[config.mk]
export PLATFORM = ihp-sg13g2
export DESIGN_NAME = pal_cfg_loader_flat
export DESIGN_NICKNAME = d
export VERILOG_FILES = /design/src/rtl/pal_cfg_pkg.sv /design/src/rtl/pal_cfg_loader_if.sv /design/src/rtl/pal_term_check.sv /design/src/rtl/pal_cfg_loader.sv /design/src/flat_wrapper.sv
export SDC_FILE = /design/constraint.sdc
export NUM_CORES = 1
export LEC_CHECK = 0
export BUFFER_PORTS_ARGS = -buffer_cell sg13g2_buf_4
export CAP_MARGIN = 25
export CORE_ASPECT_RATIO = 0.8
export CORE_UTILIZATION = 40
export CTS_BUF_LIST = sg13g2_buf_8 sg13g2_buf_16
export CTS_CLUSTER_SIZE = 4
export DETAILED_ROUTE_END_ITERATION = 10
export PLACE_DENSITY_LB_ADDON = 0.05
export SLEW_MARGIN = 10
export SYNTH_ARGS = -nofsm -noshare
export SYNTH_HDL_FRONTEND = slang
export SYNTH_SLANG_ARGS = --single-unit
export TNS_END_PERCENT = 1
[constraint.sdc]
create_clock -name clk -period 1.3 [get_ports clk]
set_input_delay 0.39 -clock clk [delete_from_list [all_inputs] [get_ports clk]]
set_output_delay 0.39 -clock clk [all_outputs]
set_load 0.01 [all_outputs]
[src/rtl/pal_cfg_pkg.sv]
`default_nettype none
// ============================================================================
//  Module      : pal_cfg_pkg
//  Description : Shared types and sizing helpers for the PAL configuration
//                path. The plane modules use the same sizing functions, so
//                every block agrees on the bitstream layout.
//                  - cfg_state_e : loader state encoding
//                  - and_bits()  : AND-plane bits (true+inverse per input/term)
//                  - or_bits()   : OR-plane bits (one per term per output)
//                  - total_bits(): full configuration word width
//  Revision    : 1.0 - initial release
// ============================================================================
package pal_cfg_pkg;

    typedef enum logic [2:0] {
        ST_IDLE  = 3'd0,
        ST_LOAD  = 3'd1,
        ST_CHECK = 3'd2,
        ST_DONE  = 3'd3,
        ST_ERROR = 3'd4
    } cfg_state_e;

    function automatic int and_bits(input int n_in, input int n_terms);
        return 2 * n_in * n_terms;
    endfunction

    function automatic int or_bits(input int n_terms, input int n_out);
        return n_terms * n_out;
    endfunction

    function automatic int total_bits(input int n_in, input int n_terms, input int n_out);
        return and_bits(n_in, n_terms) + or_bits(n_terms, n_out);
    endfunction

endpackage
`default_nettype wire

[src/rtl/pal_cfg_loader_if.sv]
`default_nettype none
// ============================================================================
//  Module      : pal_cfg_loader_if
//  Description : Serial configuration bus between the pin side (master) and
//                the configuration loader (slave).
//                  master -> slave : cfg_start, cfg_valid, cfg_data
//                  slave -> master : cfg_busy, cfg_done, cfg_ready,
//                                    cfg_conflict[N_TERMS], cfg_bits[BITS]
//  Revision    : 1.0 - initial release
// ============================================================================
interface pal_cfg_loader_if
    import pal_cfg_pkg::*;
#(
    parameter int N_IN    = 4,
    parameter int N_TERMS = 4,
    parameter int N_OUT   = 2
);
    localparam int BITS = total_bits(N_IN, N_TERMS, N_OUT);

    logic               cfg_start;
    logic               cfg_valid;
    logic               cfg_data;
    logic               cfg_busy;
    logic               cfg_done;
    logic               cfg_ready;
    logic [N_TERMS-1:0] cfg_conflict;
    logic [BITS-1:0]    cfg_bits;

    modport master (
        output cfg_start, cfg_valid, cfg_data,
        input  cfg_busy, cfg_done, cfg_ready, cfg_conflict, cfg_bits
    );

    modport slave (
        input  cfg_start, cfg_valid, cfg_data,
        output cfg_busy, cfg_done, cfg_ready, cfg_conflict, cfg_bits
    );

endinterface
`default_nettype wire

[src/rtl/pal_term_check.sv]
`default_nettype none
// ============================================================================
//  Module      : pal_term_check
//  Description : Combinational conflict detector for one AND-plane product
//                term. A term that selects both an input and its inverse is
//                constant 0, which is reported as a conflict.
//                  i_term     [2*N_IN] : bit 2i = input i true, 2i+1 = inverted
//                  o_conflict [1]      : any pair (2i, 2i+1) both set
//  Revision    : 1.0 - initial release
// ============================================================================
module pal_term_check #(
    parameter int N_IN = 4
) (
    input  wire logic [2*N_IN-1:0] i_term,
    output logic                   o_conflict
);

    always_comb begin
        o_conflict = 1'b0;
        for (int i = 0; i < N_IN; i++) begin
            o_conflict = o_conflict | (i_term[2*i] & i_term[2*i+1]);
        end
    end

endmodule
`default_nettype wire

[src/rtl/pal_cfg_loader.sv]
`default_nettype none
// ============================================================================
//  Module      : pal_cfg_loader
//  Description : Serial PAL configuration writer. Shifts the bitstream into a
//                shadow register, checks one product term per cycle for
//                true/inverse conflicts, and commits a clean shadow word to
//                the active configuration atomically. The active word keeps
//                driving the planes while a new one is loaded and checked.
//                  clk, rst_n : clock, asynchronous active-low reset
//                  bus        : pal_cfg_loader_if.slave (start/valid/data in;
//                               busy/done/ready/conflict/bits out)
//  Revision    : 1.0 - initial release
// ============================================================================
module pal_cfg_loader
    import pal_cfg_pkg::*;
#(
    parameter int N_IN    = 4,
    parameter int N_TERMS = 4,
    parameter int N_OUT   = 2
) (
    input  wire logic       clk,
    input  wire logic       rst_n,
    pal_cfg_loader_if.slave bus
);

    localparam int BITS   = total_bits(N_IN, N_TERMS, N_OUT);
    localparam int TERM_W = 2 * N_IN;
    localparam int CNT_W  = $clog2(BITS + 1);
    localparam int IDX_W  = (N_TERMS > 1) ? $clog2(N_TERMS) : 1;

    localparam logic [CNT_W-1:0] c_cnt_last  = CNT_W'(BITS - 1);
    localparam logic [CNT_W-1:0] c_cnt_max   = CNT_W'(BITS);
    localparam logic [IDX_W-1:0] c_idx_last  = IDX_W'(N_TERMS - 1);

    cfg_state_e         r_state,    w_state_nxt;
    logic [CNT_W-1:0]   r_cnt,      w_cnt_nxt;
    logic [BITS-1:0]    r_shadow,   w_shadow_nxt;
    logic [IDX_W-1:0]   r_idx,      w_idx_nxt;
    // Set after the last term is scanned; the following CHECK cycle commits.
    logic               r_chk_fin,  w_chk_fin_nxt;
    logic [N_TERMS-1:0] r_conflict, w_conflict_nxt;
    logic [BITS-1:0]    r_bits,     w_bits_nxt;
    logic               r_ready,    w_ready_nxt;
    logic               r_done,     w_done_nxt;
    logic               r_busy,     w_busy_nxt;

    logic [TERM_W-1:0]  w_term;
    logic               w_term_conflict;

    // Single checker shared across terms through the index mux.
    assign w_term = r_shadow[TERM_W*int'(r_idx) +: TERM_W];

    pal_term_check #(
        .N_IN (N_IN)
    ) u_term_check (
        .i_term     (w_term),
        .o_conflict (w_term_conflict)
    );

    always_comb begin
        w_state_nxt    = r_state;
        w_cnt_nxt      = r_cnt;
        w_shadow_nxt   = r_shadow;
        w_idx_nxt      = r_idx;
        w_chk_fin_nxt  = r_chk_fin;
        w_conflict_nxt = r_conflict;
        w_bits_nxt     = r_bits;
        w_ready_nxt    = r_ready;
        w_done_nxt     = 1'b0;

        unique case (r_state)
            ST_IDLE, ST_DONE, ST_ERROR: begin
                // A data bit arriving with the start pulse is dropped.
                if (bus.cfg_start) begin
                    w_state_nxt    = ST_LOAD;
                    w_cnt_nxt      = '0;
                    w_shadow_nxt   = '0;
                    w_conflict_nxt = '0;
                end
            end
            ST_LOAD: begin
                if (bus.cfg_start) begin
                    w_cnt_nxt      = '0;
                    w_shadow_nxt   = '0;
                    w_conflict_nxt = '0;
                end else if (bus.cfg_valid) begin
                    // New bits enter at the top so the first bit ends at 0.
                    w_shadow_nxt = {bus.cfg_data, r_shadow[BITS-1:1]};
                    if (r_cnt != c_cnt_max) begin
                        w_cnt_nxt = r_cnt + 1'b1;
                    end
                    if (r_cnt == c_cnt_last) begin
                        w_state_nxt   = ST_CHECK;
                        w_idx_nxt     = '0;
                        w_chk_fin_nxt = 1'b0;
                    end
                end
            end
            ST_CHECK: begin
                if (!r_chk_fin) begin
                    if (w_term_conflict) begin
                        w_conflict_nxt[r_idx] = 1'b1;
                    end
                    if (r_idx == c_idx_last) begin
                        w_chk_fin_nxt = 1'b1;
                    end else begin
                        w_idx_nxt = r_idx + 1'b1;
                    end
                end else begin
                    w_done_nxt = 1'b1;
                    if (r_conflict == '0) begin
                        w_bits_nxt  = r_shadow;
                        w_ready_nxt = 1'b1;
                        w_state_nxt = ST_DONE;
                    end else begin
                        w_state_nxt = ST_ERROR;
                    end
                end
            end
            default: begin
                w_state_nxt = ST_IDLE;
            end
        endcase

        w_busy_nxt = (w_state_nxt == ST_LOAD) || (w_state_nxt == ST_CHECK);
    end

    always_ff @(posedge clk or negedge rst_n) begin
        if (!rst_n) begin
            r_state    <= ST_IDLE;
            r_cnt      <= '0;
            r_shadow   <= '0;
            r_idx      <= '0;
            r_chk_fin  <= 1'b0;
            r_conflict <= '0;
            r_bits     <= '0;
            r_ready    <= 1'b0;
            r_done     <= 1'b0;
            r_busy     <= 1'b0;
        end else begin
            r_state    <= w_state_nxt;
            r_cnt      <= w_cnt_nxt;
            r_shadow   <= w_shadow_nxt;
            r_idx      <= w_idx_nxt;
            r_chk_fin  <= w_chk_fin_nxt;
            r_conflict <= w_conflict_nxt;
            r_bits     <= w_bits_nxt;
            r_ready    <= w_ready_nxt;
            r_done     <= w_done_nxt;
            r_busy     <= w_busy_nxt;
        end
    end

    assign bus.cfg_busy     = r_busy;
    assign bus.cfg_done     = r_done;
    assign bus.cfg_ready    = r_ready;
    assign bus.cfg_conflict = r_conflict;
    assign bus.cfg_bits     = r_bits;

endmodule
`default_nettype wire

[src/flat_wrapper.sv]
// flat-port wrapper written by rule: the top's interface ports become plain ports
module pal_cfg_loader_flat import pal_cfg_pkg::*;
#(
    parameter int N_IN    = 4,
    parameter int N_TERMS = 4,
    parameter int N_OUT   = 2
)
  (clk, rst_n, bus_cfg_start, bus_cfg_valid, bus_cfg_data, bus_cfg_busy, bus_cfg_done, bus_cfg_ready, bus_cfg_conflict, bus_cfg_bits);
  pal_cfg_loader_if #(.N_IN(N_IN), .N_TERMS(N_TERMS), .N_OUT(N_OUT)) bus_i ();
  input  wire logic clk;
  input  wire logic rst_n;
  input wire logic [$bits(bus_i.cfg_start)-1:0] bus_cfg_start;
  input wire logic [$bits(bus_i.cfg_valid)-1:0] bus_cfg_valid;
  input wire logic [$bits(bus_i.cfg_data)-1:0] bus_cfg_data;
  output wire logic [$bits(bus_i.cfg_busy)-1:0] bus_cfg_busy;
  output wire logic [$bits(bus_i.cfg_done)-1:0] bus_cfg_done;
  output wire logic [$bits(bus_i.cfg_ready)-1:0] bus_cfg_ready;
  output wire logic [$bits(bus_i.cfg_conflict)-1:0] bus_cfg_conflict;
  output wire logic [$bits(bus_i.cfg_bits)-1:0] bus_cfg_bits;
  assign bus_i.cfg_start = bus_cfg_start;
  assign bus_i.cfg_valid = bus_cfg_valid;
  assign bus_i.cfg_data = bus_cfg_data;
  assign bus_cfg_busy = bus_i.cfg_busy;
  assign bus_cfg_done = bus_i.cfg_done;
  assign bus_cfg_ready = bus_i.cfg_ready;
  assign bus_cfg_conflict = bus_i.cfg_conflict;
  assign bus_cfg_bits = bus_i.cfg_bits;
  pal_cfg_loader #(.N_IN(N_IN), .N_TERMS(N_TERMS), .N_OUT(N_OUT)) u_core (.clk(clk), .rst_n(rst_n), .bus(bus_i));
endmodule
# After elaboration in Yosys (flattened, before gate mapping)
# Index checks and enable logic that the tools add are counted.
# totals
regBits	99
input_bits	5
out_inout_bits	47
wordCells	93
# op_classes
addsub	2
n_lt_le_gt_ge	2
n_eq_ne	19
n_shift	1
muxes	36
bitwise	8
reduce_logical	15
# op_table
cell	n
two-way mux 40 bit	3
one-hot mux 40 bit (2 select lines)	1
variable part select 40 x 6 -> 8 bit	1
two-way mux 6 bit	4
two-way mux 3 bit	6
two-way mux 4 bit	3
!= test 2 bit, second input constant	6
one-hot mux 6 bit (2 select lines)	1
AND reduction 4 bit	3
two-way mux 2 bit	5
== test 3 x 2 -> 1 bit, second input constant	3
one-hot mux 3 bit (3 select lines)	1
two-way mux 1 bit	8
one-hot mux 4 bit (2 select lines)	1
adder 6 x 1 -> 6 bit, second input constant	1
== test 3 x 1 -> 1 bit, second input constant	2
== test 6 bit, second input constant	1
!= test 6 bit, second input constant	1
AND reduction 3 bit	2
AND reduction 6 bit	1
nonzero test 2 bit	3
bitwise AND 1 bit	4
logical NOT 4 bit	1
!= test 2 x 1 -> 1 bit, second input constant	2
17 further kinds	19

# Longest topological paths before layout
# Gate-level depths: netlist of the first run.
# depth
ltp_word	8
depth_mapped	7
depth_no_buf	5

# Modules after synthesis
# Synthesis of the first run repeated with hierarchy kept, for this count alone.
# unflattened
cells_unflattened	338
area_unflattened_um2	8086.4
# modules_own_cells
mod	instances	cells_per_inst	area_each_um2
pal_cfg_loader	1	335	8057.5
pal_term_check	1	3	29.0

# Worst setup path before layout of the first run
# No wires, ideal clock.
# synth_timing
path_kind	input-to-reg
from	input port bus_cfg_start
to	register u_core.r_shadow[30]
setup_ns	0.127
arrival_time_ns	0.978
slack_ns	0.195
path_stages	5
path_buffers	1
path_cell_list	or2_1 nor2_1 buf_1 nand3_1 o21ai_1
# synth_via
elab_chain_len	2
elab_cells_between_ends	5
classes_between	eq/ne (2); mux (2); reduce/logical (1)
# synth_rtl
item	line_no	source
start: declaration	flat_wrapper.sv:12	input wire logic [$bits(bus_i.cfg_start)-1:0] bus_cfg_start;
!= test 3 bit (no line) (tied with other cells)	n/a	
AND reduction 3 bit (no line) or one-hot mux 40 bit (2 select lines) (tied branches)	n/a	
end signal: assignment	pal_cfg_loader.sv:143	r_shadow <= w_shadow_nxt;
end: declaration	pal_cfg_loader.sv:37	logic [BITS-1:0] r_shadow, w_shadow_nxt;
# Parallel ways exist; a longest one is shown, timed or not.
# A chain may end at the register's enable or synchronous reset.

# Final worst setup path of the first run
# layout_timing
from	register u_core.r_state[0]
to	register u_core.r_cnt[5]
# layout_via
elab_chain_len	4
elab_cells_between_ends	11
classes_between	eq/ne (6); mux (1); reduce/logical (4)
# layout_rtl
item	line_no	source
start: declaration	pal_cfg_loader.sv:35	cfg_state_e r_state, w_state_nxt;
start signal: assignment	pal_cfg_loader.sv:141	r_state <= w_state_nxt;
== test 3 x 2 -> 1 bit (tied with other cells)	pal_cfg_loader.sv:71	unique case (r_state)
OR reduction 3 bit	pal_cfg_loader.sv:71	
!= test 2 bit (no line) or nonzero test 2 bit (tied branches)	n/a	
AND reduction 4 bit (no line)	n/a	
end signal: assignment	pal_cfg_loader.sv:142	r_cnt <= w_cnt_nxt;
end: declaration	pal_cfg_loader.sv:36	logic [CNT_W-1:0] r_cnt, w_cnt_nxt;
# Parallel ways exist; a longest one is shown, timed or not.

==> results_dict.tcl, run 1 <==
set metrics [dict create \
    cp_slowest_stage_delay_ps 220 \
    synth_flop_cell "dfrbpq_1" \
    final.setup_skew_ps 12.6 \
    final_cells 507 \
    avgViaCountPerCell 5.79 \
    taps 0 \
    dp_cells 477 \
    period_minus_slack_ps 1180 \
    post-route-period-util_pct 90.5 \
    vias 2935 \
    die_h_um 160 \
    drt_wl_total_um 12600 \
    netlist_area_sq_um 7790 \
    grt_pass1_wl_um 20700 \
    drcViolationCount 0 \
    p_leak_nw 633 \
    maxSlewViolCount 0 \
    worstPathArrival_ps 1350 \
    power_density_nw_per_um2 739 \
    critPathMaxFanout 8 \
    synthCells 382 \
    regArea_sq_um 4850 \
    r2r_end "u_core.r_cnt[5]" \
    drv_fanout 1 \
    cts_tree "done" \
    crit_family "buffers and inverters" \
    setup_tns_ps 0 \
    crit_type "reg -> reg" \
    slew_headroom_pct 90.0 \
    drtIter0Drc 152 \
    post_drt_wl_per_cell_um 24.9 \
    port_buffers 51 \
    clk_pin_slew_ps 30 \
    synth_warnings 1 \
    ys_seq_area_share_pct 62.2 \
    worst_setup_path_end_kind "register" \
    crit_chain "nor2b_2 > o21ai_1 > buf_2 > buf_1 > a21oi_1 > xor2_1 > and2_1" \
    grt_max_degree 17 \
    hold_viol_final 0 \
    layout-drive-gt1-share_pct 19.9 \
    rsz0062_at_grt "no" \
    cp_num_buf_inv 2 \
    hold_depth 3 \
    worstSkewPairLatency_ps 300 \
    critPathRequiredTime_ps 1470 \
    antenna_left 0 \
    hpwl_um 9490 \
    cap_violations 0 \
    antenna_found_initial 0 \
    start_kind "register" \
    num_rows 32 \
    ys_types 31 \
    htreeDepth 4 \
    peakVddDrop_v 0.00670 \
    place.gp.congestion 0.471 \
    start_util_pct 41.4 \
    cts_made_buffers 17 \
    grt_usage_pct 5.81 \
    violations "fanout limit" \
    grt_pass1_vias 3185 \
    die_area_sq_um 30500 \
    syn_avg_cell_area_sq_um 20.4 \
    worstRegToRegCells 7 \
    clockBufferDepth 2 \
    r2r_setup_slack_ps 120 \
    hp-class "in -> reg" \
    setup-violations-final 0 \
    syn_nets 387 \
    fmax_mhz 850 \
    dr.pass1.iters 4 \
    syn2layout_area_growth_pct 24.7 \
    hold_end "u_core.r_shadow[39]" \
    clock_sinks 99 \
    finalNetCount 501 \
    ioPinCount 52 \
    synth-seq-cells 99 \
    n_antenna_cell 0 \
    slowest_stage "dfrbpq_2" \
    hold_start "bus_cfg_data" \
    die_w_um 191 \
    cts_hold_buf 0 \
    tightestPinTransition_ps 251 \
    cts_root_buf "buf_8" \
    core_sq_um 18800 \
    reg2reg_from "u_core.r_state[0]" \
    nFillCells 1054 \
    status "finished, violations left" \
    multi_input_area_sq_um 2410 \
    overflow 0 \
]
==> final cells by class <==
class	instances	area share, %
clock inverters	13	0.728
flip-flops and latches	99	49.9
inverters	48	2.69
clock buffers	17	7.71
repair buffers	115	14.1
multi-input cells	215	24.8
==> cells in the final DEF (no fill, tap or decap), types with 2 or more instances in the layout <==
cell type / count
buf_16: 16
nand4_1: 2
nor2_1: 7
nand3b_1: 3
or2_1: 3
dfrbpq_1: 98
nand2_1: 9
a21o_1: 5
inv_1: 61
buf_8: 7
a21oi_1: 15
buf_2: 14
xor2_1: 2
nand3_1: 46
o21ai_1: 48
buf_1: 38
and2_1: 8
nand2b_1: 7
a22oi_1: 4
mux2_1: 40
buf_4: 57
nor4_1: 3
nor3_1: 3
nand2_2: 2
==> layer usage <==
layer / global-route usage, % / wire length, um / vias up
Metal1: - / - / 1625
Metal2: 13.3 / 6440 / 1291
Metal3: 10.2 / 6060 / 19
Metal4: 0 / 111 / 0
Metal5: 0 / 0 / -
==> worst max-delay path by stage <==
stage | start | to | slack (ps) | depth (start not counted)
finish | u_core.r_state[0] | u_core.r_cnt[5] | 120 | 7
global route | u_core.r_state[1] | u_core.r_cnt[5] | 20 | 7
CTS | u_core.r_state[0] | u_core.r_shadow[29] | 70 | 7
detailed placement | bus_cfg_start | u_core.r_shadow[37] | 30 | 7
global placement | bus_cfg_valid | u_core.r_shadow[29] | 50 | 7
floorplan | bus_cfg_start | u_core.r_shadow[30] | 190 | 5
==> registers in the layout, summed over array words and instances, names as in the netlist <==
| register | count |
|---|---|
| u_core.bus.cfg_busy | 1 |
| u_core.r_state | 3 |
| u_core.r_shadow | 40 |
| u_core.bus.cfg_done | 1 |
| u_core.r_chk_fin | 1 |
| u_core.r_idx | 2 |
| u_core.bus.cfg_ready | 1 |
| u_core.r_cnt | 6 |
| u_core.bus.cfg_bits | 40 |
| u_core.bus.cfg_conflict | 4 |
==> logic make-up (layout without fill, tap and decap cells) <==
family | Yosys count | in the layout | share of synthesized area, %
DFF | 99 | 99 | 62.2
and+or+nand+nor | 99 | 99 | 11.8
AOI/OAI and AO/OA | 72 | 72 | 8.70
buffers and inverters | 68 | 193 | 6.89
muxes | 41 | 41 | 9.80
xor gates and xnor gates | 3 | 3 | 0.559
==> power breakdown <==
| part | total (mW) | switching (mW) | internal, mW |
|---|---|---|---|
| combinational | 0.246 | 0.150 | 0.0967 |
| clock | 2.77 | 0.904 | 1.87 |
| sequential | 4.16 | 0.0171 | 4.14 |
| total | 7.18 | 1.07 | 6.11 |
==> Yosys cell counts (4+ instances only) <==
library cell | instances | area (sq um)
buf_8 | 6 | 142
mux2_1 | 40 | 726
o21ai_1 | 48 | 435
buf_1 | 8 | 58.1
nand3_1 | 46 | 417
a21o_1 | 5 | 63.5
and2_1 | 8 | 72.6
nand2b_1 | 7 | 63.5
buf_4 | 4 | 58.1
nor2_1 | 7 | 50.8
a22oi_1 | 4 | 43.4
nand2_1 | 10 | 72.6
a21oi_1 | 15 | 136
dfrbpq_1 | 99 | 4850
inv_1 | 48 | 261
==> per-stage QoR <==
step | total power, mW | setup slack, ps | area [sq um] | util, % | hold WS [ps]
4_1_cts | 7.23 | 72.5 | 9710 | 51.6 | 268
2_1_floorplan | 4.31 | 195 | 7790 | - | 277
3_5_place_dp | 4.44 | 33.6 | 8890 | 47.3 | 279
6_report | 7.18 | 123 | 9720 | 51.6 | 277
5_1_grt | 7.37 | 19.0 | 9720 | 51.6 | 269
3_3_place_gp | 4.44 | 48.7 | 8890 | 47.3 | 276
==> worst reg2reg max path: stages (launching register included) <==
cell	delay, ps
dfrbpq_2	220
nor2b_2	150
o21ai_1	120
buf_2	140
buf_1	130
a21oi_1	100
xor2_1	110
and2_1	90
==> what timing repair did <==
item / 4_1_cts / 5_1_grt
gates resized for setup: 0 / 2
setup endpoints to repair: 0 / 11
setup buffers: 0 / 0
hold endpoints to repair: 0 / 0
(Power assumes the default switching activity.)
==> run 2: changes to the inputs <==
Settings changed: CORE_MARGIN set to 20, MAX_ROUTING_LAYER set to Metal4.
==> run 2 against run 1 <==
Effect of this change:
- the flow still finishes with violations (fanout limit)
- critical path depth stayed put
- first-iteration DRC count shrank 26%
- largest power group unchanged
- clock power about the same
- clock-buffer cell count unchanged
- worst hold slack lost 7.2 ps
- sequential cell count is the same
- final cell count decreased by 0.79%
- routed wire length up 2.5%
- global-route usage rose by 2.2 points
==> results_dict.tcl, run 2 (synthesized netlist as in run 1, its figures left out) <==
set metrics [dict create \
    cts_hold_buf 0 \
    cts_tree "done" \
    syn2layout_area_growth_pct 25.0 \
    grt_pass1_vias 3211 \
    post-route-period-util_pct 91.0 \
    violations "fanout limit" \
    clock_sinks 99 \
    die_w_um 196 \
    start_util_pct 41.4 \
    antenna_left 0 \
    worstSkewPairLatency_ps 300 \
    grtUsagemetal3_pct 9.78 \
    drtIter0Drc 112 \
    peakVddDrop_v 0.00667 \
    cap_violations 0 \
    place_ws_ps 43.1 \
    overflow 0 \
    finalNetCount 497 \
    hp-class "in -> reg" \
    design_area_sq_um 9750 \
    layout-drive-gt1-share_pct 20.7 \
    worstPathArrival_ps 1350 \
    setup-violations-final 0 \
    grt.busiest_layer "Metal2" \
    cts_root_buf "buf_8" \
    cts_resized 0 \
    hold_viol_final 0 \
    cts_made_buffers 17 \
    cts_post_setup_buffers_inserted 0 \
    use_metal2_pct 13.6 \
    power_density_nw_per_um2 740 \
    dr.pass1.iters 4 \
    tightestPinTransition_ps 254 \
    slew_headroom_pct 89.9 \
    htreeDepth 4 \
    avgViaCountPerCell 5.89 \
    grt_pass1_wl_um 20700 \
    status "finished, violations left" \
    drv_fanout 1 \
    ioPinCount 52 \
    critPathRequiredTime_ps 1460 \
    setup_ws_ps 117 \
    crit_type "reg -> reg" \
    fmax_mhz 845 \
    drcViolationCount 0 \
    final.setup_skew_ps 4.75 \
    post_drt_wl_per_cell_um 25.7 \
    grt_max_degree 17 \
    clk_pin_slew_ps 30 \
    period_minus_slack_ps 1180 \
    critPathMaxFanout 8 \
    clockBufferDepth 2 \
    taps 0 \
    setup_tns_ps 0 \
    port_buffers 51 \
    start_kind "register" \
    use_metal4_pct 0 \
    place.gp.congestion 0.592 \
    rsz0062_at_grt "no" \
    grt_usage_pct 8.00 \
    vias 2965 \
    worst_setup_path_end_kind "register" \
    p_leak_nw 645 \
    hpwl_um 9840 \
    num_rows 32 \
    die_h_um 165 \
    die_area_sq_um 32300 \
    final_common_cell "dfrbpq_1" \
    antenna_found_initial 0 \
    core_sq_um 18800 \
    maxSlewViolCount 0 \
    drt_wl_total_um 12900 \
    n_antenna_cell 0 \
    placed_area_sq_um 8930 \
    layout_common_cells "dfrbpq_1 (99), inv_1 (61), buf_4 (59)" \
]
==> run 2: changes by cell type in the layout (fill, tap and decap cells not counted), sizes merged <==
cell and delta:
buf -4
==> run 2: worst paths after layout <==
| kind | cells past startpoint | slack (ps) | end | startpoint |
|---|---|---|---|---|
| setup / recovery | 7 | 120 | u_core.r_shadow[9] | u_core.r_state[0] |
| hold / removal | 3 | 270 | u_core.r_shadow[39] | bus_cfg_data |
| setup reg to reg | 7 | 120 | u_core.r_shadow[9] | u_core.r_state[0] |
| hold reg to reg | 1 | 290 | u_core.bus.cfg_ready | u_core.bus.cfg_ready |
| max in group asynchronous | 3 | 590 | u_core.bus.cfg_ready | rst_n |
| min in group asynchronous | 1 | 310 | u_core.r_cnt[4] | rst_n |
==> run 2: stage by stage <==
stage,power (mW),cells,hold slack (ps),util (%)
after floorplan,4.31,382,277,-
after global placement,4.45,473,275,47.4
after detailed placement,4.45,473,280,47.4
after CTS,7.26,503,254,51.8
after global routing,7.40,503,264,51.8
final,7.21,503,270,51.8
==> run 2: layout make-up <==
cell class | count | area (sq um)
inverters | 48 | 261
multi-input cells | 215 | 2410
flip-flops and latches | 99 | 4850
clock inverters | 13 | 70.8
clock buffers | 17 | 749
repair buffers | 111 | 1410
fillers | 1007 | 9070
==> run 2: report_power, final <==
| group | internal [mW] | switching, mW |
|---|---|---|
| Sequential | 4.14 | 0.0167 |
| Clock | 1.87 | 0.921 |
| Combinational | 0.109 | 0.151 |
==> run 2: critical path, cell delays in order, from the launching register on <==
cell and delay, ps:
dfrbpq_1 210, nor2b_2 110, o21ai_1 120, nand2_1 170, buf_8 130, buf_2 110, buf_1 100, o21ai_1 100
==> run 2: layer usage <==
layer,wire length [um],up-vias
Metal2,6700,1335
Metal4,60,0
Metal3,6160,15
Metal1,-,1615
Metal5,0,-
==> run 3: changes to the inputs <==
Settings changed: SYNTH_HIERARCHICAL set to 1.
==> run 3 against run 2 <==
Effect of this change:
- register-to-register slack gained 50 ps
- largest power group unchanged
- the flow still finishes with violations (fanout limit)
- design area grew 2.7%
- synthesized area grew 3.7%
- fmax grew 4.3%
- highest routed layer unchanged
- sequential power grew 1%
- clock power is essentially flat
- sequential cell count is the same
- non-clock buffer count is the same
- clock skew grew 2.0 ps
- combinational power grew 51%
- via count shrank 8.3%
==> results_dict.tcl, run 3 <==
set metrics [dict create \
    drv_fanout 1 \
    antenna_left 0 \
    grt_pass1_vias 3067 \
    synth_warnings 5 \
    place.gp.congestion 0.601 \
    num_rows 32 \
    grt_usage_pct 7.77 \
    reg2reg_from "u_core/r_state[0]" \
    use_metal2_pct 13.1 \
    crit_type "reg -> reg" \
    critPathRequiredTime_ps 1480 \
    post_drt_wl_per_cell_um 28.6 \
    dp_cells 430 \
    slowest_stage "dfrbpq_1" \
    place_ws_ps 63.7 \
    regArea_sq_um 4850 \
    cts_made_buffers 17 \
    taps 0 \
    yosysTopAreaCell "dfrbpq_1" \
    cts_tree "done" \
    yosysMostFrequentCell "dfrbpq_1" \
    fin_util_pct 52.2 \
    setup_ws_ps 166 \
    synth.area.top_cells "dfrbpq_1 (60%), mux2_1 (18%), and2_1 (4.7%)" \
    setup-violations-final 0 \
    worstSkewPairLatency_ps 300 \
    ys_seq_area_share_pct 60.0 \
    ioPinCount 52 \
    clk_pin_slew_ps 30 \
    die_area_sq_um 33300 \
    synth_flop_cell "dfrbpq_1" \
    synthCells 338 \
    hold_end "u_core/bus.cfg_ready" \
    fmax_mhz 882 \
    htreeDepth 4 \
    slew_headroom_pct 90.7 \
    synth-seq-cells 99 \
    drt_wl_total_um 13100 \
    grt.busiest_layer "Metal2" \
    cp_num_buf_inv 2 \
    synth_top_area_share_pct 60.0 \
    hp-class "reg -> reg" \
    design_area_sq_um 10000 \
    crit_family "simple AND/OR/NAND/NOR gates" \
    path_common_cell "and2_1" \
    finalNetCount 454 \
    setup_tns_ps 0 \
    crit_chain "nor2b_1 > and2_1 > buf_1 > buf_8 > and2_1 > mux2_1" \
    die_w_um 199 \
    synthTopCellsByCount "dfrbpq_1 (99), mux2_1 (78), and2_1 (42)" \
    syn_nets 343 \
    peakVddDrop_v 0.00819 \
    power_density_nw_per_um2 738 \
    tightestPinTransition_ps 234 \
    final_common_cell "dfrbpq_1" \
    hold_viol_final 0 \
    overflow 0 \
    post-route-period-util_pct 87.2 \
    cts_root_buf "buf_8" \
    power_mw 7.38 \
    r2r_end "u_core/r_shadow[2]" \
    period_minus_slack_ps 1130 \
    start_kind "register" \
    grt_max_degree 17 \
    clockBufferDepth 2 \
    multi_input_area_sq_um 2910 \
    violations "fanout limit" \
    n_antenna_cell 0 \
    worst_setup_path_end_kind "register" \
    cp_slowest_stage_delay_ps 250 \
    hold_depth 1 \
    netlist_area_sq_um 8090 \
    final.setup_skew_ps 6.76 \
    drtIter0Drc 104 \
    syn_avg_cell_area_sq_um 23.9 \
    p_leak_nw 657 \
    port_buffers 51 \
    ys_types 31 \
    maxSlewViolCount 0 \
    avgViaCountPerCell 5.91 \
    rsz0062_at_grt "no" \
    vias 2718 \
    worstRegToRegCells 6 \
    status "finished, violations left" \
    dr.pass1.iters 4 \
    worstPathArrival_ps 1310 \
    placed_area_sq_um 9180 \
    die_h_um 167 \
    syn2layout_area_growth_pct 23.7 \
    grtUsagemetal3_pct 9.72 \
    cts_hold_buf 0 \
    final_cells 460 \
    antenna_found_initial 0 \
    use_metal4_pct 0 \
    cap_violations 0 \
    hold_start "u_core/bus.cfg_ready" \
    timing.hold.ws_ps 281 \
    r2r_setup_slack_ps 170 \
    core_sq_um 19200 \
    critPathMaxFanout 8 \
    layout-drive-gt1-share_pct 22.2 \
    layout_common_cells "dfrbpq_1 (99), mux2_1 (78), buf_4 (56)" \
    start_util_pct 42.2 \
    drcViolationCount 0 \
    nFillCells 995 \
    hpwl_um 9920 \
    clock_sinks 99 \
    grt_pass1_wl_um 21000 \
]
## run 3: cell count changes after synthesis, sizes merged, moves of 3 or more
cell | before | now
a21o | 5 | 2
a21oi | 15 | 7
a22oi | 4 | 9
and2 | 8 | 42
inv | 48 | 10
mux2 | 40 | 80
mux4 | 1 | 8
nand2b | 8 | 5
nand3 | 46 | 5
nor2 | 8 | 14
nor2b | 1 | 5
o21ai | 48 | 9
## run 3: final cells by class
| cell class | instances | share of cell area, % |
|---|---|---|
| Sequential cell | 99 | 48.5 |
| Clock inverter | 13 | 0.707 |
| Inverter | 10 | 0.544 |
| Clock buffer | 17 | 7.49 |
| Timing Repair Buffer | 111 | 13.7 |
| Multi-Input combinational cell | 210 | 29.1 |
## run 3: report_power, final
group | switching (mW) | internal (mW)
combinational | 0.181 | 0.211
sequential | 0.0304 | 4.16
clock | 0.923 | 1.87
total | 1.13 | 6.25
## run 3: how the worst max path moves through the flow
stage	startpoint	endpoint	slack (ps)	depth (start not counted)
after CTS	u_core/bus.cfg_conflict[2]	u_core/bus.cfg_bits[0]	70	5
after detailed placement	bus_cfg_valid	u_core/r_shadow[36]	60	7
final	u_core/r_state[0]	u_core/r_shadow[2]	170	6
after floorplan	bus_cfg_valid	u_core/r_shadow[16]	80	5
after global routing	u_core/r_state[0]	u_core/bus.cfg_bits[0]	60	6
after global placement	bus_cfg_valid	u_core/r_shadow[37]	60	7
## run 3: kinds of logic after synthesis
kind of cell           after synthesis  share of synthesized area [%]
flip-flops                          99                           60.0
AND/OR/NAND/NOR                     94                           10.6
multiplexers                        88                           21.8
buffers and inverters               29                           4.13
AO/OA/AOI/OAI                       28                           3.50
## run 3: routing by layer
layer	wire length [um]	vias up
Metal3	6420	4
Metal1	-	1504
Metal2	6720	1210
Metal5	0	-
Metal4	7	0
## run 3: worst register-to-register path, delay by kind of cell (launching register included)
family,cells,stage delay (ps)
AND/OR/NAND/NOR,3,410
buffers and inverters,2,270
flip-flops,1,250
multiplexers,1,90
## run 3: repair_timing
item / CTS / global route
gates resized for setup: 0 / 1
setup endpoints to repair: 0 / 9
setup buffers: 0 / 0
